This design was run with modified .lib files in place of the original ASAP7 PDK's. Gate delays, capacitances and power were changed (see the excerpt below), so these are not the results of the original ASAP7. The PDK's .lef, .gds and wire RC files are unchanged.

**src/rtl/seq_mult_pkg.sv**
```systemverilog
// Shared types and elaboration-time helpers for the iterative shift-add multiplier.
package seq_mult_pkg;

  typedef enum logic [1:0] {
    IDLE = 2'd0,
    RUN  = 2'd1,
    DONE = 2'd2
  } state_t;

  // Counter width for an iteration count of n; never narrower than one bit.
  function automatic int clog2(input int n);
    int r;
    r = 0;
    while ((1 << r) < n) r++;
    return (r < 1) ? 1 : r;
  endfunction

  function automatic int prod_wid(input int mcand_wid, input int mplier_wid);
    return mcand_wid + mplier_wid;
  endfunction

endpackage

```
**src/rtl/cla_n.sv**
```systemverilog
// Parametrised carry-lookahead adder; every carry is a flat sum of
// generate/propagate products rather than a ripple chain.
module cla_n #(
  parameter int WIDTH = 8
) (
  input  logic [WIDTH-1:0] a,
  input  logic [WIDTH-1:0] b,
  input  logic             cin,
  output logic [WIDTH-1:0] sum,
  output logic             cout
);

  logic [WIDTH-1:0] w_g;
  logic [WIDTH-1:0] w_p;
  logic [WIDTH:0]   w_carry;

  assign w_g = a & b;
  assign w_p = a ^ b;

  always_comb begin
    logic c;
    logic prop;
    // NOTE: every variable written here gets a value before any branch or
    // loop, so no path can leave one holding its old value (no latches).
    c          = 1'b0;
    prop       = 1'b0;
    w_carry    = '0;
    w_carry[0] = cin;
    for (int i = 0; i < WIDTH; i++) begin
      c    = w_g[i];
      prop = w_p[i];
      for (int j = i - 1; j >= 0; j--) begin
        c    = c | (prop & w_g[j]);
        prop = prop & w_p[j];
      end
      w_carry[i+1] = c | (prop & cin);
    end
  end

  assign sum  = w_p ^ w_carry[WIDTH-1:0];
  assign cout = w_carry[WIDTH];

endmodule

```
**src/rtl/seq_multiplier.sv**
```systemverilog
// Iterative shift-add multiplier: one partial product per clock, sign handled
// by multiplying magnitudes and negating the finished product.
module seq_multiplier
  import seq_mult_pkg::*;
#(
  parameter  int MULTICAND_WID  = 8,
  parameter  int MULTIPLIER_WID = 8,
  localparam int PROD_WID       = prod_wid(MULTICAND_WID, MULTIPLIER_WID)
) (
  input  logic                      clk,
  input  logic                      rst,
  input  logic                      in_valid,
  output logic                      in_ready,
  input  logic [MULTICAND_WID-1:0]  multicand,
  input  logic [MULTIPLIER_WID-1:0] multiplier,
  input  logic                      signed_mode,
  output logic                      out_valid,
  input  logic                      out_ready,
  output logic [PROD_WID-1:0]       product
);

  localparam int                CNT_WID  = clog2(MULTIPLIER_WID);
  localparam logic [CNT_WID-1:0] LAST_CNT = CNT_WID'(MULTIPLIER_WID - 1);

  state_t                    r_state;
  state_t                    w_state_next;
  logic [MULTICAND_WID-1:0]  r_mcand;
  logic [MULTIPLIER_WID-1:0] r_mplier;
  // Bit 0 of the accumulator is only ever shifted out, so it is not stored.
  logic [PROD_WID-1:1]       r_acc;
  logic [PROD_WID-1:0]       r_product;
  logic [CNT_WID-1:0]        r_count;
  logic                      r_neg;

  logic                      w_accept;
  logic                      w_last;
  logic [MULTICAND_WID-1:0]  w_mcand_abs;
  logic [MULTIPLIER_WID-1:0] w_mplier_abs;
  logic [MULTICAND_WID-1:0]  w_addend;
  logic [MULTICAND_WID-1:0]  w_sum;
  logic                      w_cout;
  logic [PROD_WID-1:0]       w_acc_next;

  // The most negative operand negates to itself, which is its correct unsigned magnitude.
  assign w_mcand_abs  = (signed_mode && multicand[MULTICAND_WID-1])   ? ('0 - multicand)  : multicand;
  assign w_mplier_abs = (signed_mode && multiplier[MULTIPLIER_WID-1]) ? ('0 - multiplier) : multiplier;

  assign w_accept = (r_state == IDLE) && in_valid;
  assign w_last   = (r_count == LAST_CNT);
  assign w_addend = r_mplier[0] ? r_mcand : '0;

  cla_n #(
    .WIDTH(MULTICAND_WID)
  ) u_cla (
    .a   (r_acc[PROD_WID-1:MULTIPLIER_WID]),
    .b   (w_addend),
    .cin (1'b0),
    .sum (w_sum),
    .cout(w_cout)
  );

  assign w_acc_next = {w_cout, w_sum, r_acc[MULTIPLIER_WID-1:1]};

  // NOTE: sequential state uses non-blocking assignments so every register
  // samples pre-edge values regardless of block evaluation order.
  always_ff @(posedge clk or posedge rst) begin
    if (rst) r_state <= IDLE;
    else     r_state <= w_state_next;
  end

  always_comb begin
    w_state_next = r_state;
    in_ready     = 1'b0;
    out_valid    = 1'b0;
    case (r_state)
      IDLE: begin
        in_ready = 1'b1;
        if (in_valid) w_state_next = RUN;
      end
      RUN: begin
        if (w_last) w_state_next = DONE;
      end
      DONE: begin
        out_valid = 1'b1;
        if (out_ready) w_state_next = IDLE;
      end
      default: w_state_next = IDLE;
    endcase
  end

  always_ff @(posedge clk or posedge rst) begin
    if (rst) begin
      r_mcand   <= '0;
      r_mplier  <= '0;
      r_acc     <= '0;
      r_product <= '0;
      r_count   <= '0;
      r_neg     <= 1'b0;
    end else if (w_accept) begin
      r_mcand  <= w_mcand_abs;
      r_mplier <= w_mplier_abs;
      r_neg    <= signed_mode & (multicand[MULTICAND_WID-1] ^ multiplier[MULTIPLIER_WID-1]);
      r_acc    <= '0;
      r_count  <= '0;
    end else if (r_state == RUN) begin
      r_acc    <= w_acc_next[PROD_WID-1:1];
      r_mplier <= {1'b0, r_mplier[MULTIPLIER_WID-1:1]};
      r_count  <= r_count + CNT_WID'(1);
      if (w_last) r_product <= r_neg ? ('0 - w_acc_next) : w_acc_next;
    end
  end

  assign product = r_product;

endmodule

```
**config.mk**
```make
export PLATFORM = asap7
export DESIGN_NAME = seq_multiplier
export DESIGN_NICKNAME = d
export VERILOG_FILES = /design/src/rtl/seq_mult_pkg.sv /design/src/rtl/cla_n.sv /design/src/rtl/seq_multiplier.sv
export SDC_FILE = /design/constraint.sdc
export NUM_CORES = 1
export LEC_CHECK = 0
export BUFFER_PORTS_ARGS = -buffer_cell BUFx2_ASAP7_75t_R
export CAP_MARGIN = 20
export CORE_ASPECT_RATIO = 1.1
export CORE_UTILIZATION = 45
export CORNER = TC
export CTS_CLUSTER_SIZE = 25
export DETAILED_ROUTE_END_ITERATION = 10
export GPL_TIMING_DRIVEN = 0
export PLACE_DENSITY = 0.65
export SYNTH_ARGS = -nofsm -noshare
export SYNTH_HDL_FRONTEND = slang
export SYNTH_SLANG_ARGS = --single-unit
export TC_NLDM_LIB_FILES = /design/modified/asap7sc7p5t_AO_RVT_TT_nldm_211120.lib /design/modified/asap7sc7p5t_INVBUF_RVT_TT_nldm_220122.lib /design/modified/asap7sc7p5t_OA_RVT_TT_nldm_211120.lib /design/modified/asap7sc7p5t_SIMPLE_RVT_TT_nldm_211120.lib /design/modified/asap7sc7p5t_SEQ_RVT_TT_nldm_220123.lib
```
**constraint.sdc**
```tcl
# times in ps, capacitances in fF
create_clock -name clk -period 720 [get_ports clk]
set_input_delay 144 -clock clk [delete_from_list [all_inputs] [get_ports clk]]
set_output_delay 144 -clock clk [all_outputs]
set_load 2 [all_outputs]
```
**asap7_excerpts/config.mk**
```make
# Some lines of asap7/config.mk
# The design's config.mk overrides what is set with ?=.
export DONT_USE_CELLS          = *x1p*_ASAP7* *xp*_ASAP7*
export DONT_USE_CELLS          += SDF* ICG*
export IO_PLACER_H             ?= M4
export IO_PLACER_V             ?= M5
export MIN_ROUTING_LAYER       ?= M2
export MIN_CLK_ROUTING_LAYER   ?= M4
export MAX_ROUTING_LAYER       ?= M7
```
**asap7_excerpts/tech.lef**
```lef
# Some lines of asap7/lef/asap7_tech_1x_201209.lef
LAYER M1
  TYPE ROUTING ;
  DIRECTION VERTICAL ;
  PITCH 0.036 ;
  WIDTH 0.018 ;
END M1
LAYER M2
  TYPE ROUTING ;
  DIRECTION HORIZONTAL ;
  WIDTH 0.018 ;
  PITCH 0.045 0.036 ;
END M2
LAYER M3
  TYPE ROUTING ;
  DIRECTION VERTICAL ;
  PITCH 0.036 ;
  WIDTH 0.018 ;
END M3
LAYER M4
  TYPE ROUTING ;
  DIRECTION HORIZONTAL ;
  PITCH 0.048 ;
  WIDTH 0.024 ;
END M4
LAYER M5
  TYPE ROUTING ;
  DIRECTION VERTICAL ;
  PITCH 0.048 ;
  WIDTH 0.024 ;
END M5
LAYER M6
  TYPE ROUTING ;
  DIRECTION HORIZONTAL ;
  PITCH 0.064 ;
  WIDTH 0.032 ;
END M6
LAYER M7
  TYPE ROUTING ;
  DIRECTION VERTICAL ;
  PITCH 0.064 ;
  WIDTH 0.032 ;
  TYPE ROUTING ;
  DIRECTION VERTICAL ;
END M7
# Some lines of asap7/lef/asap7sc7p5t_28_R_1x_220121a.lef
SITE asap7sc7p5t
  CLASS CORE ;
  SIZE 0.054 BY 0.270 ;
END asap7sc7p5t
```
**asap7_excerpts/setRC.tcl**
```tcl
# Some lines of asap7/setRC.tcl
# kohm/um and fF/um, for estimates until the routed wires are extracted.
set_layer_rc -layer M2 -resistance 4.62311E-02 -capacitance 1.84542E-01
set_layer_rc -layer M3 -resistance 3.63251E-02 -capacitance 1.53955E-01
set_layer_rc -layer M4 -resistance 2.03083E-02 -capacitance 1.89434E-01
set_layer_rc -layer M5 -resistance 1.93005E-02 -capacitance 1.71593E-01
set_layer_rc -layer M6 -resistance 1.18619E-02 -capacitance 1.76146E-01
set_layer_rc -layer M7 -resistance 1.25311E-02 -capacitance 1.47030E-01
set_wire_rc -signal -resistance 3.23151E-02 -capacitance 1.73323E-01
set_wire_rc -clock -resistance 5.13971E-02 -capacitance 1.44549E-01
```
**asap7_excerpts/modified/cells.lib**
```liberty
/* modified .lib: these are not the original PDK's values */
/* An excerpt, not the whole library; the values are the modified ones that the flow read. Cells:
   for some kinds of gate, the type with the most instances after synthesis (run 1). Some cells of
   the worst setup path after synthesis (run 1) are included. Some of that path's arcs have their
   delay table, with only the index points near the path's slews and loads. Of an arc's conditions,
   only those that set its delay on the path are kept. The other tables are samples, cut to their
   first index points. Units and nominal conditions, the same in each file, are given once.
   Everything else is left out. */
/* /design/modified/asap7sc7p5t_AO_RVT_TT_nldm_211120.lib (modified) */
library (asap7sc7p5t_AO_RVT_TT_nldm_211120) {
  delay_model : table_lookup;
  capacitive_load_unit (1,ff);
  leakage_power_unit : "1pW";
  time_unit : "1ps";
  voltage_unit : "1V";
  nom_voltage : 0.7;
  lu_table_template (delay_template_7x7_x1) {
    variable_1 : input_net_transition;
    variable_2 : total_output_net_capacitance;
  }
  power_lut_template (power_template_7x7_x1) {
    variable_1 : input_transition_time;
    variable_2 : total_output_net_capacitance;
  }
  cell (AO21x1_ASAP7_75t_R) {
    area : 0.08748;
    leakage_power () {
      value : 110.413;
    }
    pin (Y) {
      direction : output;
      function : "(A1 * A2) + (B)";
      timing () {
        related_pin : "A1";
        timing_sense : positive_unate;
        timing_type : combinational;
        cell_rise (delay_template_7x7_x1) {
          index_1 ("5, 10");
          index_2 ("0.72, 1.44");
          values ( \
            "22.2136, 26.5736", \
            "23.6896, 28.0475" \
          );
        }
      }
      internal_power () {
        related_pin : "B";
        when : "(!A1 * !A2)";
        rise_power (power_template_7x7_x1) {
          index_1 ("5, 10");
          index_2 ("0.72, 1.44");
          values ( \
            "0.0869219, 0.0904084", \
            "0.0833443, 0.0866338" \
          );
        }
      }
    }
    pin (A1) {
      direction : input;
      capacitance : 0.422579;
    }
    pin (A2) {
      direction : input;
      capacitance : 0.433215;
    }
    pin (B) {
      direction : input;
      capacitance : 0.43376;
    }
  }
}
/* /design/modified/asap7sc7p5t_INVBUF_RVT_TT_nldm_220122.lib (modified) */
library (asap7sc7p5t_INVBUF_RVT_TT_nldm_211120) {
  lu_table_template (delay_template_7x7_x1) {
    variable_1 : input_net_transition;
    variable_2 : total_output_net_capacitance;
  }
  power_lut_template (power_template_7x7_x1) {
    variable_1 : input_transition_time;
    variable_2 : total_output_net_capacitance;
  }
  cell (BUFx2_ASAP7_75t_R) {
    area : 0.0729;
    leakage_power () {
      value : 151.433;
    }
    pin (Y) {
      direction : output;
      function : "A";
      timing () {
        related_pin : "A";
        timing_sense : positive_unate;
        timing_type : combinational;
        cell_rise (delay_template_7x7_x1) {
          index_1 ("5, 10, 20");
          index_2 ("1.44, 2.88");
          values ( \
            "17.3105, 20.6996", \
            "19.1276, 22.4455", \
            "22.4298, 25.7702" \
          );
        }
      }
      internal_power () {
        related_pin : "A";
        rise_power (power_template_7x7_x1) {
          index_1 ("5, 10");
          index_2 ("1.44, 2.88");
          values ( \
            "0.165103, 0.172999", \
            "0.161641, 0.168881" \
          );
        }
      }
    }
    pin (A) {
      direction : input;
      capacitance : 0.384681;
    }
  }
  cell (INVx1_ASAP7_75t_R) {
    area : 0.04374;
    leakage_power () {
      value : 40.927;
    }
    pin (Y) {
      direction : output;
      function : "!A";
      timing () {
        related_pin : "A";
        timing_sense : negative_unate;
        timing_type : combinational;
        cell_rise (delay_template_7x7_x1) {
          index_1 ("40, 80");
          index_2 ("1.44, 2.88");
          values ( \
            "29.806, 40.66", \
            "40.4976, 55.7866" \
          );
        }
      }
    }
    pin (A) {
      direction : input;
      capacitance : 0.42775;
    }
  }
}
/* /design/modified/asap7sc7p5t_OA_RVT_TT_nldm_211120.lib (modified) */
library (asap7sc7p5t_OA_RVT_TT_nldm_211120) {
  lu_table_template (delay_template_7x7_x1) {
    variable_1 : input_net_transition;
    variable_2 : total_output_net_capacitance;
  }
  cell (OA31x2_ASAP7_75t_R) {
    area : 0.2187;
    pin (Y) {
      direction : output;
      function : "(A1 * B1) + (A2 * B1) + (A3 * B1)";
      timing () {
        related_pin : "A3";
        timing_sense : positive_unate;
        timing_type : combinational;
        cell_rise (delay_template_7x7_x1) {
          index_1 ("20, 40");
          index_2 ("1.44, 2.88");
          values ( \
            "47.0338, 53.2456", \
            "56.2613, 62.5315" \
          );
        }
      }
    }
    pin (A1) {
      direction : input;
      capacitance : 0.881756;
    }
    pin (A2) {
      direction : input;
      capacitance : 0.886317;
    }
    pin (A3) {
      direction : input;
      capacitance : 1.06364;
    }
    pin (B1) {
      direction : input;
      capacitance : 0.5018;
    }
  }
  cell (OAI21x1_ASAP7_75t_R) {
    area : 0.11664;
    leakage_power () {
      value : 141.486;
    }
    pin (Y) {
      direction : output;
      function : "(!A1 * !A2) + (!B)";
    }
    pin (A1) {
      direction : input;
      capacitance : 1.1124;
    }
    pin (A2) {
      direction : input;
      capacitance : 0.952497;
    }
    pin (B) {
      direction : input;
      capacitance : 1.25069;
    }
  }
}
/* /design/modified/asap7sc7p5t_SIMPLE_RVT_TT_nldm_211120.lib (modified) */
library (asap7sc7p5t_SIMPLE_RVT_TT_nldm_211120) {
  lu_table_template (delay_template_7x7_x1) {
    variable_1 : input_net_transition;
    variable_2 : total_output_net_capacitance;
  }
  cell (AND3x1_ASAP7_75t_R) {
    area : 0.08748;
    leakage_power () {
      value : 103.783;
    }
    pin (Y) {
      direction : output;
      function : "(A * B * C)";
    }
    pin (A) {
      direction : input;
      capacitance : 0.448214;
    }
    pin (B) {
      direction : input;
      capacitance : 0.420291;
    }
    pin (C) {
      direction : input;
      capacitance : 0.41974;
    }
  }
  cell (AND5x2_ASAP7_75t_R) {
    area : 0.2916;
    pin (Y) {
      direction : output;
      function : "(A * B * C * D * E)";
      timing () {
        related_pin : "B";
        timing_sense : positive_unate;
        timing_type : combinational;
        cell_rise (delay_template_7x7_x1) {
          index_1 ("20, 40");
          index_2 ("5.76, 11.52, 23.04");
          values ( \
            "64.0258, 81.3515, 112.72", \
            "70.0409, 87.4397, 118.821" \
          );
        }
      }
    }
    pin (A) {
      direction : input;
      capacitance : 0.758035;
    }
    pin (B) {
      direction : input;
      capacitance : 0.721218;
    }
    pin (C) {
      direction : input;
      capacitance : 0.743142;
    }
    pin (D) {
      direction : input;
      capacitance : 0.72019;
    }
    pin (E) {
      direction : input;
      capacitance : 0.71055;
    }
  }
  cell (FAx1_ASAP7_75t_R) {
    area : 0.20412;
    leakage_power () {
      value : 152.776;
    }
    pin (CON) {
      direction : output;
      function : "(!A * !B) + (!A * !CI) + (!B * !CI)";
    }
    pin (SN) {
      direction : output;
      function : "(A * B * !CI) + (A * !B * CI) + (!A * B * CI) + (!A * !B * !CI)";
      timing () {
        related_pin : "CI";
        timing_sense : positive_unate;
        timing_type : combinational;
        when : "(!A * B)";
        cell_fall (delay_template_7x7_x1) {
          index_1 ("10, 20");
          index_2 ("0.72, 1.44, 2.88");
          values ( \
            "36.1208, 49.227, 75.0533", \
            "38.8732, 51.963, 78.1366" \
          );
        }
      }
    }
    pin (A) {
      direction : input;
      capacitance : 1.22406;
    }
    pin (B) {
      direction : input;
      capacitance : 1.3378;
    }
    pin (CI) {
      direction : input;
      capacitance : 1.00129;
    }
  }
  cell (NAND2x1_ASAP7_75t_R) {
    area : 0.08748;
    leakage_power () {
      value : 71.1637;
    }
    pin (Y) {
      direction : output;
      function : "(!A) + (!B)";
      timing () {
        related_pin : "A";
        timing_sense : negative_unate;
        timing_type : combinational;
        cell_rise (delay_template_7x7_x1) {
          index_1 ("5, 10");
          index_2 ("0.72, 1.44, 2.88");
          values ( \
            "11.1035, 14.2752, 20.4614", \
            "12.939, 16.2148, 22.3803" \
          );
        }
      }
    }
    pin (A) {
      direction : input;
      capacitance : 0.762441;
    }
    pin (B) {
      direction : input;
      capacitance : 0.762555;
    }
  }
  cell (NOR2x1_ASAP7_75t_R) {
    area : 0.08748;
    leakage_power () {
      value : 45.9552;
    }
    pin (Y) {
      direction : output;
      function : "(!A * !B)";
      timing () {
        related_pin : "A";
        timing_sense : negative_unate;
        timing_type : combinational;
        cell_rise (delay_template_7x7_x1) {
          index_1 ("5, 10");
          index_2 ("0.72, 1.44");
          values ( \
            "9.02126, 11.7484", \
            "10.4828, 13.2314" \
          );
        }
      }
    }
    pin (A) {
      direction : input;
      capacitance : 0.801088;
    }
    pin (B) {
      direction : input;
      capacitance : 0.813744;
    }
  }
  cell (OR3x1_ASAP7_75t_R) {
    area : 0.08748;
    leakage_power () {
      value : 81.0049;
    }
    pin (Y) {
      direction : output;
      function : "(A) + (B) + (C)";
    }
    pin (A) {
      direction : input;
      capacitance : 0.485037;
    }
    pin (B) {
      direction : input;
      capacitance : 0.453511;
    }
    pin (C) {
      direction : input;
      capacitance : 0.453745;
    }
  }
  cell (OR3x2_ASAP7_75t_R) {
    area : 0.10206;
    pin (Y) {
      direction : output;
      function : "(A) + (B) + (C)";
      timing () {
        related_pin : "C";
        timing_sense : positive_unate;
        timing_type : combinational;
        cell_rise (delay_template_7x7_x1) {
          index_1 ("10, 20, 40");
          index_2 ("1.44, 2.88");
          values ( \
            "20.6794, 24.4125", \
            "24.5349, 28.2377", \
            "30.7076, 34.4712" \
          );
        }
      }
    }
    pin (A) {
      direction : input;
      capacitance : 0.484997;
    }
    pin (B) {
      direction : input;
      capacitance : 0.451912;
    }
    pin (C) {
      direction : input;
      capacitance : 0.475985;
    }
  }
  cell (TIEHIx1_ASAP7_75t_R) {
    area : 0.04374;
    leakage_power () {
      value : 0.806686;
    }
    pin (H) {
      direction : output;
      function : "1";
    }
  }
  cell (XNOR2x2_ASAP7_75t_R) {
    area : 0.16038;
    pin (Y) {
      direction : output;
      function : "(A * B) + (!A * !B)";
      timing () {
        related_pin : "B";
        timing_sense : negative_unate;
        timing_type : combinational;
        when : "!A";
        cell_fall (delay_template_7x7_x1) {
          index_1 ("20, 40, 80");
          index_2 ("1.44, 2.88");
          values ( \
            "53.5335, 58.6362", \
            "59.0265, 64.1225", \
            "66.9075, 71.9667" \
          );
        }
      }
    }
    pin (A) {
      direction : input;
      capacitance : 0.651679;
    }
    pin (B) {
      direction : input;
      capacitance : 0.630033;
    }
  }
  cell (XOR2x2_ASAP7_75t_R) {
    area : 0.16038;
    leakage_power () {
      value : 217.758;
    }
    pin (Y) {
      direction : output;
      function : "(A * !B) + (!A * B)";
    }
    pin (A) {
      direction : input;
      capacitance : 0.616961;
    }
    pin (B) {
      direction : input;
      capacitance : 0.651261;
    }
  }
}
/* /design/modified/asap7sc7p5t_SEQ_RVT_TT_nldm_220123.lib (modified) */
library (asap7sc7p5t_SEQ_RVT_TT_nldm_220123) {
  lu_table_template (delay_template_7x7) {
    variable_1 : input_net_transition;
    variable_2 : total_output_net_capacitance;
  }
  power_lut_template (passive_power_template_7x1) {
    variable_1 : input_transition_time;
  }
  cell (DFFASRHQNx1_ASAP7_75t_R) {
    area : 0.37908;
    leakage_power () {
      value : 239.501;
    }
    pin (QN) {
      direction : output;
      function : "IQN";
      timing () {
        related_pin : "CLK";
        timing_sense : non_unate;
        timing_type : rising_edge;
        cell_rise (delay_template_7x7) {
          index_1 ("5, 10, 20");
          index_2 ("1.44, 2.88");
          values ( \
            "55.9079, 64.3516", \
            "57.6136, 66.0631", \
            "60.9526, 69.393" \
          );
        }
      }
    }
    pin (CLK) {
      direction : input;
      capacitance : 0.393464;
      internal_power () {
        when : "(!D * !RESETN * !SETN * !QN)";
        rise_power (passive_power_template_7x1) {
          index_1 ("5, 10");
          values ( \
            "0.19759, 0.19544" \
          );
        }
      }
    }
    pin (D) {
      direction : input;
      capacitance : 0.477427;
    }
    pin (RESETN) {
      direction : input;
      capacitance : 0.628821;
    }
    pin (SETN) {
      direction : input;
      capacitance : 0.917532;
    }
    ff (IQN,IQNN) {
      clear : "!SETN";
      clocked_on : "CLK";
      next_state : "!D";
      preset : "!RESETN";
    }
  }
}
```
The following results are with the modified .lib, not the original.
# Word-level counts from Yosys, hierarchy flattened

Index checks and enable logic that the tools add are counted.

Bits in registers: 53
Latch bits: 0
Memory bits (writable): 0
Memory bits (read-only): 0
Input bits: 21
Output and inout bits: 18
Word-level logic and storage cells: 123
Memories: 0

$add $sub $neg: 4
$mul: 0
Divide/modulo/power cells: 0
Order comparisons: 0
Equal/unequal tests: 6
Shift operators: 0
Multiplexer cells: 16
Bitwise logic cells: 83
Reduce and logical (&&, ||, !) cells: 7

Operator list:

| operator              | count |
|---|---|
| $and 1x1->1           | 50 |
| $mux 8                | 5 |
| $mux 15               | 2 |
| $or 1x1->1            | 28 |
| $mux 16               | 1 |
| $sub 1x16->16 const A | 1 |
| $sub 1x8->8 const A   | 2 |
| $xor 8x8->8           | 2 |
| $and 8x8->8           | 1 |
| $mux 2                | 3 |
| $mux 3                | 2 |
| $ne 2x2->1 const B    | 3 |
| $pmux 2 s3            | 1 |
| $reduce_and 3->1      | 2 |
| $add 3x1->3 const B   | 1 |
| $eq 3x3->1 const B    | 1 |
| $logic_and 1x1->1     | 3 |
| $eq 2x1->1 const B    | 1 |
| $eq 2x2->1 const B    | 1 |
| $logic_not 2->1       | 1 |
| $mux 1                | 2 |
| $reduce_bool 2->1     | 1 |
| $not 1->1             | 1 |
| $xor 1x1->1           | 1 |

# Logic depth before layout (Yosys ltp)

Gate-level depths: netlist (run 1).

Depth after elaboration: 12
Depth in mapped cells: 12
Depth with buffers taken out: 11

# Hierarchy

From an unflattened synthesis (run 1), not the netlist that was laid out.

Cells, all modules: 404
Area, all modules: 55.550 µm²

Modules (own cells, without submodules):

| module         | times used | cells an instance | area an instance (µm²) | sequential area each (µm²) |
|---|---|---|---|---|
| seq_multiplier | 1          | 355               | 49.105                 | 20.091 |
| cla_n          | 1          | 49                | 6.444                  | 0.000 |

# Least setup slack after synthesis (run 1)

No wires, ideal clock.

Path kind: register to register
Start point: register r_mcand[1]
End point: register r_product[15], in the netlist product[15]
Library setup time: 24.0 ps
Arrival time: 518.4 ps
Required time: 696.0 ps
Setup slack: 177.6 ps
Cell stages (with the launch flop): 12
Buffers on the path: 0
Clock period less this slack: 542.4 ps
Cells stage by stage: DFFASRHQNx1 > XNOR2x2 > OR4x1 > AND2x2 > FAx1 > INVx1 > AND2x2 > AND3x1 > AND5x2 > OR3x2 > AND4x1 > OA31x2

Word-level cells in the longest chain between the ends: 8
Elaborated cells between the ends (all ways): 38
Those cells by class: add/sub: 1; mux: 2; bitwise: 35

Ends and longest elaborated chain:

| what                                              | line                     | text |
|---|---|---|
| from (decl)                                       | seq_multiplier.sv:27     | `logic [MULTICAND_WID-1:0] r_mcand;` |
| from (signal assigned)                            | seq_multiplier.sv:100    | `r_mcand <= w_mcand_abs;` |
| $mux 8 (*)                                        | seq_multiplier.sv:50     | `assign w_addend = r_mplier[0] ? r_mcand : '0;` |
| $and 8x8->8 / $xor 8x8->8 (equally long branches) | cla_n.sv:17, cla_n.sv:18 |  |
| $and 1x1->1 (on tied branches)                    | cla_n.sv:33, cla_n.sv:34 |  |
| $or 1x1->1 / $and 1x1->1 (equally long branches)  | cla_n.sv:33              | `c = c \| (prop & w_g[j]);` |
| $or 1x1->1                                        | cla_n.sv:33              |  |
| $xor 8x8->8                                       | cla_n.sv:40              | `assign sum = w_p ^ w_carry[WIDTH-1:0];` |
| $sub 1x16->16                                     | seq_multiplier.sv:109    | `if (w_last) r_product <= r_neg ? ('0 - w_acc_next) : w_acc_next;` |
| $mux 16 (*)                                       | seq_multiplier.sv:109    |  |
| to (signal assigned)                              | seq_multiplier.sv:109    |  |
| to (decl)                                         | seq_multiplier.sv:31     | `logic [PROD_WID-1:0] r_product;` |

Every way passes the cells marked *; elsewhere a longest branch is shown, timed or not.
A chain may end at the register's enable or synchronous reset.

# Final worst setup path (run 1)

Ends and elaborated chain as after synthesis.

# Cells and area after synthesis (run 1), for the excerpt's cell types

Instances and area:

| library cell                  | count | area (µm²) |
|---|---|---|
| DFFASRHQNx1                   | 53    | 20.091 |
| BUFx2                         | 49    | 3.572 |
| AO21x1                        | 36    | 3.149 |
| INVx1                         | 34    | 1.487 |
| OR3x1                         | 32    | 2.799 |
| OAI21x1                       | 23    | 2.683 |
| AND3x1                        | 23    | 2.012 |
| NAND2x1                       | 18    | 1.575 |
| XOR2x2                        | 15    | 2.406 |
| XNOR2x2                       | 10    | 1.604 |
| NOR2x1                        | 7     | 0.612 |
| OA31x2                        | 2     | 0.437 |
| FAx1                          | 2     | 0.408 |
| AND5x2                        | 1     | 0.292 |
| OR3x2                         | 1     | 0.102 |
| TIEHIx1                       | 1     | 0.044 |
| types not in the excerpt (25) | 107   | 12.510 |
| all cells                     | 414   | 55.783 |

# Cell delays on the worst setup path before layout (run 1)

No wires, ideal clock.

Path kind: register to register
Launch clock arrival: 0.0 ps

Arcs:

| library cell | arc     | transitions | slew at the input (ps) | fanout | load (fF) | cell delay (ps) | output arrival (ps) |
|---|---|---|---|---|---|---|---|
| DFFASRHQNx1  | CLK->QN | rise->rise  | 0.0                    | 4      | 2.82      | 62.3            | 62.3 |
| XNOR2x2      | B->Y    | rise->fall  | 38.4                   | 1      | 0.47      | 55.1            | 117.4 |
| OR4x1        | D->Y    | fall->fall  | 12.5                   | 2      | 0.66      | 43.1            | 160.5 |
| AND2x2       | A->Y    | fall->fall  | 15.6                   | 1      | 1.00      | 30.1            | 190.6 |
| FAx1         | CI->SN  | fall->fall  | 11.4                   | 3      | 2.13      | 62.0            | 252.7 |
| INVx1        | A->Y    | fall->rise  | 50.9                   | 2      | 1.48      | 33.1            | 285.7 |
| AND2x2       | A->Y    | rise->rise  | 37.9                   | 2      | 1.35      | 34.8            | 320.5 |
| AND3x1       | C->Y    | rise->rise  | 15.9                   | 2      | 1.15      | 36.4            | 356.9 |
| AND5x2       | B->Y    | rise->rise  | 22.5                   | 2      | 1.41      | 51.7            | 408.6 |
| OR3x2        | C->Y    | rise->rise  | 22.5                   | 3      | 1.49      | 25.4            | 434.1 |
| AND4x1       | A->Y    | rise->rise  | 12.7                   | 1      | 1.06      | 39.9            | 474.0 |
| OA31x2       | A3->Y   | rise->rise  | 23.4                   | 1      | 0.48      | 44.4            | 518.4 |

Arrival time: 518.4 ps
Required time: 696.0 ps
Setup slack: 177.6 ps

The following results are with the modified .lib, not the original.
==> results of run 1 <==
## per-stage QoR
stage | setup WS (ps) | hold slack, ps | power (mW) | std cells | util, %
5_1_grt | 113 | 60.6 | 0.593 | 596 | 53.7
2_1_floorplan | 178 | 56.4 | 0.471 | 466 | -
3_3_place_gp | 138 | 58.5 | 0.521 | 586 | 52.6
4_1_cts | 131 | 58.3 | 0.566 | 596 | 53.7
6_report | 136 | 57.4 | 0.561 | 596 | 53.7
3_5_place_dp | 133 | 59.2 | 0.527 | 588 | 53.1
## cells in the mapped netlist, types with 4 or more instances
library cell   n  area [µm²]
AO21x1        36        3.15
OA211x2       11        1.28
NAND2x1       18        1.57
AND3x1        23        2.01
NOR3x1         4       0.642
NOR2x1         7       0.612
AND2x2        17        1.49
XOR2x2        15        2.41
OR4x1          4       0.408
DFFASRHQNx1   53        20.1
OR3x1         32        2.80
INVx1         34        1.49
AND4x1         5       0.510
BUFx2         49        3.57
XNOR2x2       10        1.60
OR2x2         10       0.875
OA21x2        21        2.14
OAI21x1       23        2.68
AOI21x1        5       0.583
BUFx3          4       0.350
## how the worst max path moves through the flow
stage | start | endpoint | cells after the start
after floorplan | r_mcand[1] | product[15] | 11
after global placement | r_mcand[1] | product[15] | 11
after detailed placement | r_mcand[1] | product[15] | 11
after CTS | r_mcand[1] | product[15] | 11
after global routing | r_mcand[1] | product[15] | 11
final | r_mcand[1] | product[15] | 11
## sequential cells by signal (all words and copies together) (netlist names)
register / cells
product: 16
r_acc: 15
r_mcand: 8
r_mplier: 8
r_count: 3
r_state: 2
r_neg: 1
## cell families (layout without fill, tap and decap cells)
family / Yosys count / after routing / synth area share [%]
other: 1 / 53 / 0.0784
buffers and inverters: 90 / 136 / 10.6
and+or+nand+nor: 124 / 124 / 20.8
xor gates and xnor gates: 27 / 27 / 7.81
DFF: 53 / 53 / 36.0
AOI/OAI and AO/OA: 117 / 117 / 24.0
adders and majority gates: 2 / 2 / 0.732
## cell usage in the layout, fill, tap and decap left out, types with 3 or more instances in the layout
cell / n
BUFx2: 85
DFFASRHQNx1: 53
TIEHIx1: 53
AO21x1: 36
INVx1: 33
OR3x1: 32
AND3x1: 23
OAI21x1: 23
OA21x2: 21
NAND2x1: 18
AND2x2: 17
XOR2x2: 15
OA211x2: 11
OR2x2: 10
XNOR2x2: 10
NOR2x1: 7
AND4x1: 5
AOI21x1: 5
BUFx4: 5
BUFx3: 4
OR4x1: 4
NOR3x1: 4
AO32x1: 3
OAI22x1: 3
AO211x2: 3
AOI211x1: 3
## area by class of cell
class | instances | share of cell area (%)
buffer | 55 | 6.71
clock buffer | 5 | 0.791
clock inverter | 3 | 0.384
inverter | 35 | 2.46
multi-input combinational | 270 | 46.1
sequential | 53 | 31.2
tap | 84 | 3.80
tie | 53 | 3.59
timing repair buffer | 38 | 4.97
## worst max-delay path, delay by kind of cell (launching register included)
| family | cells | cell delay [ps] |
|---|---|---|
| adder cells (fa/ha/maj) | 1 | 73 |
| XOR/XNOR | 1 | 58 |
| buffers and inverters | 1 | 42 |
| AO/OA/AOI/OAI | 1 | 45 |
| AND/OR/NAND/NOR | 7 | 273 |
| flip-flops | 1 | 75 |
## per-layer routing
metal | wire length, µm | share of wire (%)
M2 | 378 | 41
M3 | 475 | 51
M4 | 58 | 6.3
M5 | 15 | 1.6
M6 | 0 | 0
M7 | 0 | 0
## power by group through the flow
stage,Combinational [mW],Clock [mW],Sequential (mW)
6_report,0.394,0.0385,0.128
5_1_grt,0.420,0.0417,0.131
4_1_cts,0.397,0.0396,0.129
3_5_place_dp,0.397,0,0.131
3_3_place_gp,0.391,0,0.130
2_1_floorplan,0.344,0,0.127
==> results.yml, run 1 <==
die:
  start_util_pct: 46.5
  fp-row-count: 42
  core_um2: 120
  die_w_um: 12.6
  die-area_um2: 173
  ios: 39
  die_h_um: 13.7
cts:
  cts_setup_buffers: 0
  clock_latency_ps: 58
  clk_pin_slew_ps: 27
  htreeDepth: 2
  hold_buffers: 0
  cts_tree: "built"
  clockRootBuffer: "BUFx4"
  clkSinkCount: 53
  ctsResizeCount: 0
  cts_buffer_depth: 2
  cts_buffers: 5
drt:
  wirelength_um: 927
  remaining_drc_errors: 0
  viasPerCell: 6.22
  postRouteAntennaNets: 0
  dr.pass1.iters: 3
  num_vias: 3710
  post_drt_wl_per_cell_um: 1.56
  drt_iter0_markers: 107
worst_setup_path:
  arrival_ps: 624
  crit_type: "reg2reg"
  crit_chain: "XNOR2x2 > OR4x1 > AND2x2 > FAx1 > INVx1 > AND2x2 > AND3x1 > AND5x2 > OR3x2 > AND4x1 > OA31x2"
  end_kind: "flip-flop"
  rr_startpoint: "r_mcand[1]"
  reg2reg_to: "product[15]"
  critical_path_peak_fanout: 4
  worst_path_most_repeated_cell: "AND2x2"
  cp.required_ps: 760
  critPathMaxStageDelay_ps: 75
  regToRegSetupSlack_ps: 136
  cp-start-kind: "flip-flop"
  reg2regPathDepth: 11
  cp_slowest_cell: "DFFASRHQNx1"
synthesis:
  ys.flop_type: "DFFASRHQNx1"
  syn_area_um2: 55.8
  ys_ff_latch: 53
  synthCells: 414
  avgSynthCellArea_um2: 0.135
  synth_seq_area_share_pct: 36.0
  async_flop_share_pct: 100
  synth.distinct_cells: 41
  synth_warnings: 1
outcome:
  status: "finished clean"
grt:
  use_m3_pct: 15.0
  grt_pass1_wl_mm: 1.57
  use_m2_pct: 15.2
  grt_pass1_vias: 3498
  overflow: 0
  gr-max-usage-layer: "M2"
  use_m4_pct: 2.06
  grt_max_degree: 26
  grt_util_all_layers_pct: 6.94
cells_and_area:
  nFillCells: 683
  num_antenna_cells: 0
  multi_input_area_um2: 29.7
  syn_to_final_growth_pct: 15.6
  nets: 534
  final_area_um2: 64.5
  seq_area_um2: 20.1
  drive_gt1_share_pct: 38.3
timing:
  finalSetupViolCount: 0
  tns_ps: 0
  hold_viol: 0
  period_share_pct: 81.1
  worstMarginPinSlew_ps: 86.7
  maxSlewViolCount: 0
  max_freq_mhz: 1710
  relSlewSlack_pct: 72.9
  fin_worst_skew_ps: 3.92
  post-route-min-period_ps: 584
  rsz0062_at_grt: "no"
pwr:
  p_leak_nw: 41.4
  power_density_mw_per_mm2: 8700
  switchingPower_uw: 248
  clkPwrFrac_pct: 6.9
  p_sw_share_pct: 44.2
  internal-power_uw: 313
  vdd_drop_max_mv: 3.14
  combPwrFrac_pct: 70.3
  p_seq_share_pct: 22.9
hold_path:
  min_from: "product[10]"
  min_path_type: "reg2reg"
  hold_depth: 1
  hold_end: "product[10]"
placed_design:
  port_buffers: 36
  placed_area_um2: 63.7
  gp_congestion: 0.551
  hpwl_um: 749
run:
  cap_violations: 0
(Power assumes the default switching activity.)
==> run 2, diff against run 1 <==
--- a/config.mk
+++ b/config.mk
@@ -5,6 +5,7 @@
 export SDC_FILE = /design/constraint.sdc
 export NUM_CORES = 1
 export LEC_CHECK = 0
+export ABC_AREA = 1
 export BUFFER_PORTS_ARGS = -buffer_cell BUFx2_ASAP7_75t_R
 export CAP_MARGIN = 20
 export CORE_ASPECT_RATIO = 1.1
@@ -13,7 +14,6 @@
 export CTS_CLUSTER_SIZE = 25
 export DETAILED_ROUTE_END_ITERATION = 10
 export GPL_TIMING_DRIVEN = 0
-export PLACE_DENSITY = 0.65
 export SYNTH_ARGS = -nofsm -noshare
 export SYNTH_HDL_FRONTEND = slang
 export SYNTH_SLANG_ARGS = --single-unit
==> constraint.sdc (replaced) <==
# times in ps, capacitances in fF
create_clock -name clk -period 612 [get_ports clk]
set_input_delay 122.4 -clock clk [delete_from_list [all_inputs] [get_ports clk]]
set_output_delay 122.4 -clock clk [all_outputs]
set_load 2 [all_outputs]
The following results are with the modified .lib, not the original.
==> run 2 against run 1 <==
  * Die area rose by 0.82%
  * First-iteration DRC count decreased by 14%
  * Critical path depth increased by 2
  * Clock power increased by 24%
  * Sequential share of layout area decreased by 0.38 points
  * Register-to-register slack improved by 11 ps
  * Clock skew decreased by 0.36 ps
==> results.yml, run 2 <==
grt:
  grt_max_degree: 22
  grt_pass1_vias: 3427
  overflow: 0
  grt_util_all_layers_pct: 6.83
  grt_pass1_wl_mm: 1.58
timing:
  rsz0062_at_grt: "no"
  maxSlewViolCount: 0
  max_freq_mhz: 2150
  worstMarginPinSlew_ps: 120
  fin_worst_skew_ps: 3.56
  post-route-min-period_ps: 465
  tns_ps: 0
  hold_ws_ps: 62.6
  relSlewSlack_pct: 62.5
  hold_viol: 0
  finalSetupViolCount: 0
  period_share_pct: 76.0
synthesis:
  syn_area_um2: 56.3
  ys_ff_latch: 53
  synth.most_common_cell: "INVx1"
  ys.flop_type: "DFFASRHQNx1"
  synth_common_cells: "79 x INVx1, 56 x NOR2x1, 53 x DFFASRHQNx1"
  synthCells: 448
  synth_warnings: 1
  async_flop_share_pct: 100
  synth_top_area_share_pct: 35.7
  synthTopCellsByArea: "DFFASRHQNx1 36%, NOR2x1 8.7%, BUFx2 6.6%"
  synth.distinct_cells: 33
  synth_seq_area_share_pct: 35.7
  yosys.area.top_type: "DFFASRHQNx1"
  avgSynthCellArea_um2: 0.126
worst_setup_path:
  arrival_ps: 503
  cp.required_ps: 650
  cp-start-kind: "flip-flop"
  critical_path_peak_fanout: 10
  end_kind: "flip-flop"
  rr_startpoint: "r_mplier[0]"
  crit_type: "reg2reg"
  regToRegSetupSlack_ps: 147
  reg2regPathDepth: 13
  reg2reg_to: "product[14]"
placed_design:
  hpwl_um: 754
  gp_congestion: 0.535
  dpl.cell_count: 626
  placed_area_um2: 64.5
  port_buffers: 38
outcome:
  status: "finished clean"
die:
  ios: 39
  core_um2: 124
  start_util_pct: 45.6
  die_h_um: 13.7
  die_w_um: 12.7
  fp-row-count: 43
  die-area_um2: 174
cts:
  htreeDepth: 2
  ctsResizeCount: 0
  cts_tree: "built"
  clockRootBuffer: "BUFx4"
  cts_buffer_depth: 2
  cts_buffers: 5
  hold_buffers: 0
  clock_latency_ps: 58
  clkSinkCount: 53
  clk_pin_slew_ps: 28
  cts_setup_buffers: 0
pwr:
  power_density_mw_per_mm2: 9030
  p_leak_nw: 38.4
  vdd_drop_max_mv: 3.69
  fin_total_pwr_uw: 589
hold_path:
  hold_depth: 1
  hold_end: "r_mcand[5]"
  min_path_type: "reg2reg"
  min_from: "r_mcand[5]"
cells_and_area:
  num_antenna_cells: 0
  final_area_um2: 65.3
  syn_to_final_growth_pct: 15.9
  layout_common_cells: "89 x BUFx2, 78 x INVx1, 56 x NOR2x1"
  largest_reg_flops: 16
  nets: 570
  drive_gt1_share_pct: 29.9
  layout_commonest_cell: "BUFx2"
  final_cells: 634
drt:
  post_drt_wl_per_cell_um: 1.45
  num_vias: 3599
  viasPerCell: 5.68
  postRouteAntennaNets: 0
  dr.pass1.iters: 4
  remaining_drc_errors: 0
  drt_iter0_markers: 92
  wirelength_um: 919
run:
  cap_violations: 0
==> run 2: cell count changes in the layout (fill, tap and decap cells not counted), moves of 10 or more <==
cell,change
OA211x2,-11
AO32x1,+19
NOR2x1,+49
INVx1,+45
OR2x2,-10
AND2x2,-15
AND3x1,-12
OR3x1,-27
OAI21x1,-17
NAND2x1,+14
==> run 2: worst max-delay path by stage <==
stage | cells past startpoint | start | slack, ps | to
global route | 13 | r_mplier[0] | 124 | product[14]
global placement | 13 | r_mplier[0] | 155 | product[14]
CTS | 13 | r_mplier[0] | 146 | product[14]
detailed placement | 13 | r_mplier[0] | 152 | product[14]
finish | 13 | r_mplier[0] | 147 | product[14]
floorplan | 13 | r_mplier[0] | 189 | product[14]
==> run 2: area by class of cell <==
class / instances / area, µm²
fill: 749 / 58.2
multi-input combinational: 253 / 28.1
buffer: 54 / 4.21
inverter: 87 / 3.94
tap: 86 / 2.51
tie: 53 / 2.32
sequential: 53 / 20.1
clock inverter: 2 / 0.204
timing repair buffer: 40 / 3.35
clock buffer: 6 / 0.612
==> run 2: power by group <==
| part | internal (mW) | switching [mW] | leakage [nW] | total, mW |
|---|---|---|---|---|
| logic | 0.197 | 0.201 | 30.2 | 0.397 |
| clock network | 0.0184 | 0.0294 | 1.00 | 0.0478 |
| registers | 0.117 | 0.0273 | 7.23 | 0.144 |
==> run 2: worst max-delay path, stage by stage (launching register included) <==
cell and delay [ps]:
DFFASRHQNx1 60, BUFx6f 21, BUFx12f 20, NOR2x2 14, NOR2x2 15, NOR2x2 13
NAND3x1 18, AND2x2 34, FAx1 92, NOR3x1 42, AOI21x1 32, NOR2x1 24
XNOR2x1 35, OAI21x1 22
==> run 2: layer usage <==
metal  vias to the layer above  global-route usage (%)  wire (µm)
M2                        1955                    14.6        354
M6                           0                       0          0
M7                           -                       0          0
M5                           0                    1.50         14
M3                         122                    14.8        483
M4                          13                    2.20         67
M1                        1509                       -          -
==> run 2: kinds of logic after synthesis <==
family                   share of synthesized area (%)
AO/OA/AOI/OAI                                     16.3
other                                           0.0777
XOR/XNOR                                          6.89
AND/OR/NAND/NOR                                   25.9
adder cells (fa/ha/maj)                          0.725
flip-flops                                        35.7
buffers and inverters                             14.4
==> run 2: through the flow <==
stage	utilization, %	setup slack, ps
after floorplan	-	189
after global placement	51.7	155
after detailed placement	52.2	152
after CTS	52.9	146
after global routing	52.9	124
final	52.9	147
==> run 3, diff against run 2 <==
--- a/config.mk
+++ b/config.mk
@@ -5,7 +5,7 @@
 export SDC_FILE = /design/constraint.sdc
 export NUM_CORES = 1
 export LEC_CHECK = 0
-export ABC_AREA = 1
+export ABC_AREA = 0
 export BUFFER_PORTS_ARGS = -buffer_cell BUFx2_ASAP7_75t_R
 export CAP_MARGIN = 20
 export CORE_ASPECT_RATIO = 1.1
@@ -14,6 +14,7 @@
 export CTS_CLUSTER_SIZE = 25
 export DETAILED_ROUTE_END_ITERATION = 10
 export GPL_TIMING_DRIVEN = 0
+export PLACE_DENSITY = 0.67
 export SYNTH_ARGS = -nofsm -noshare
 export SYNTH_HDL_FRONTEND = slang
 export SYNTH_SLANG_ARGS = --single-unit
==> constraint.sdc (replaced) <==
# times in ps, capacitances in fF
create_clock -name clk -period 420 [get_ports clk]
set_input_delay 84 -clock clk [delete_from_list [all_inputs] [get_ports clk]]
set_output_delay 84 -clock clk [all_outputs]
set_load 2 [all_outputs]
The following results are with the modified .lib, not the original.
==> run 3 against run 2 <==
  * The flow now finishes with violations (negative setup slack)
  * Highest routed layer unchanged
  * Total power is 79% higher
  * Global-route usage increased by 0.37 points
  * Wire length rose by 3.2%
  * Register-to-register slack got worse by 240 ps
  * Sequential share of layout area shrank 0.46 points
  * Clock-buffer cell count did not move
  * Largest cell class unchanged
  * Fmax fell by 9.0%
==> results.yml, run 3 (synthesized netlist as in run 1, its figures left out) <==
worst_setup_path:
  reg2reg_to: "product[15]"
  cp_slowest_cell: "DFFASRHQNx1"
  path_buf_inv: 3
  cp-start-kind: "flip-flop"
  end_kind: "flip-flop"
  crit_chain: "BUFx6f > BUFx6f > AO211x2 > AO21x1 > AND2x2 > FAx1 > INVx1 > AND2x2 > AND3x1 > AND5x2 > OR3x2 > AND4x1 > OA31x2"
  rr_startpoint: "r_mcand[2]"
  reg2regPathDepth: 13
  regToRegSetupSlack_ps: -91
  critPathMaxStageDelay_ps: 61
  arrival_ps: 551
  critical_path_peak_fanout: 5
  crit_type: "reg2reg"
  cp.required_ps: 460
  cp_top_family: "simple AND/OR/NAND/NOR gates"
  crit_cells: 13
pwr:
  power_density_mw_per_mm2: 15900
  combPwrFrac_pct: 72.7
  fin_total_pwr_mw: 1.06
  clkPwrFrac_pct: 6.6
  internal-power_uw: 609
  p_seq_share_pct: 20.7
  p_leak_nw: 44.1
  p_sw_share_pct: 42.3
  switchingPower_uw: 447
  vdd_drop_max_mv: 6.56
cts:
  cts_tree: "built"
  clockRootBuffer: "BUFx4"
  cts_buffer_depth: 2
  hold_buffers: 0
  cts_buffers: 5
  htreeDepth: 2
  clk_pin_slew_ps: 29
  clock_latency_ps: 58
  clkSinkCount: 53
placed_design:
  dpl.cell_count: 588
  gp_congestion: 0.549
  port_buffers: 36
  hpwl_um: 749
cells_and_area:
  layout_commonest_cell: "BUFx2"
  nets: 548
  fin_util_pct: 55.2
  largest_reg_flops: 16
  final_cells: 610
  syn_to_final_growth_pct: 18.8
  num_antenna_cells: 0
  nFillCells: 686
  drive_gt1_share_pct: 40.1
  layout_common_cells: "83 x BUFx2, 53 x DFFASRHQNx1, 53 x TIEHIx1"
timing:
  final.setup.worst_slack_ps: -91.0
  fin_worst_skew_ps: 4.99
  hold_ws_ps: 32.8
  rsz0062_at_grt: "yes"
  post-route-min-period_ps: 511
  tns_ps: -294
  finalSetupViolCount: 5
  hold_viol: 0
  period_share_pct: 122
  worstMarginPinSlew_ps: 75.9
  relSlewSlack_pct: 76.3
  max_freq_mhz: 1960
  maxSlewViolCount: 0
grt:
  grt_util_all_layers_pct: 7.20
  grt_pass1_vias: 3710
  overflow: 0
  grt_pass1_wl_mm: 1.65
  grt_max_degree: 26
die:
  fp-row-count: 42
  die-area_um2: 173
  die_w_um: 12.6
  die_h_um: 13.7
  core_um2: 120
  ios: 39
  start_util_pct: 46.5
drt:
  postRouteAntennaNets: 0
  num_vias: 3823
  routedLengthm2_um: 381
  viasPerCell: 6.27
  routed-wl-m4_um: 60
  highest_layer: "M5"
  dr.pass1.iters: 3
  drt_iter0_markers: 108
  post_drt_wl_per_cell_um: 1.55
  remaining_drc_errors: 0
  wirelength_um: 948
  m3WireLength_um: 494
run:
  cap_violations: 0
hold_path:
  min_path_type: "in2async"
outcome:
  status: "finished, violations left"
  violations: "negative setup slack"
[run 3: cell count changes in the layout (fill, tap and decap cells not counted), sizes merged, moves of 17 or more]
cell,delta
NOR2,-55
INV,-52
OR3,+28
NAND2,-20
AO32,-19
OAI21,+17
[run 3: metal layers]
metal	up-vias	track usage, %
M6	0	0
M4	13	2.02
M2	2128	15.7
M3	127	15.8
M1	1555	-
M7	-	0
M5	0	1.24
[run 3: how the worst max path moves through the flow]
stage	to	startpoint	slack, ps
floorplan	product[15]	r_mcand[1]	-118
global placement	product[15]	r_mcand[1]	-157
detailed placement	product[15]	r_mcand[1]	-163
CTS	product[15]	r_mplier[0]	-91
global route	product[15]	r_mplier[0]	-115
finish	product[15]	r_mcand[2]	-91
[run 3: metrics by stage]
stage	area [µm²]	setup slack [ps]
2_1_floorplan	58.1	-118
3_3_place_gp	63.1	-157
3_5_place_dp	63.8	-163
4_1_cts	66.5	-91.3
5_1_grt	66.3	-115
6_report	66.3	-91.0
[run 3: layout make-up]
class	count	area (µm²)	share of cell area, %
sequential	53	20.1	30.3
buffer	54	4.33	6.53
multi-input combinational	270	30.0	45.2
timing repair buffer	53	4.69	7.08
clock buffer	6	0.612	0.924
tie	53	2.32	3.50
inverter	35	1.59	2.40
clock inverter	2	0.204	0.308
tap	84	2.45	3.70
[run 3: timing repair]
action | in CTS | in global routing
setup endpoints to repair | 5 | 7
setup buffers | 20 | 2
gates resized for setup | 3 | 4
pin swaps | 10 | 11
cloned | 0 | 0
[run 3: worst reg2reg max path: stages, from the launching register on]
cell,delay (ps)
DFFASRHQNx1,61
BUFx6f,22
BUFx6f,18
AO211x2,30
AO21x1,29
AND2x2,31
FAx1,48
INVx1,25
AND2x2,33
AND3x1,38
AND5x2,49
OR3x2,24
AND4x1,39
OA31x2,46
[run 3: power groups by stage]
stage | sequential (mW) | clock, mW | combinational, mW
2_1_floorplan | 0.218 | 0 | 0.591
3_3_place_gp | 0.223 | 0 | 0.670
3_5_place_dp | 0.224 | 0 | 0.680
4_1_cts | 0.218 | 0.0716 | 0.790
5_1_grt | 0.223 | 0.0747 | 0.817
6_report | 0.218 | 0.0697 | 0.768
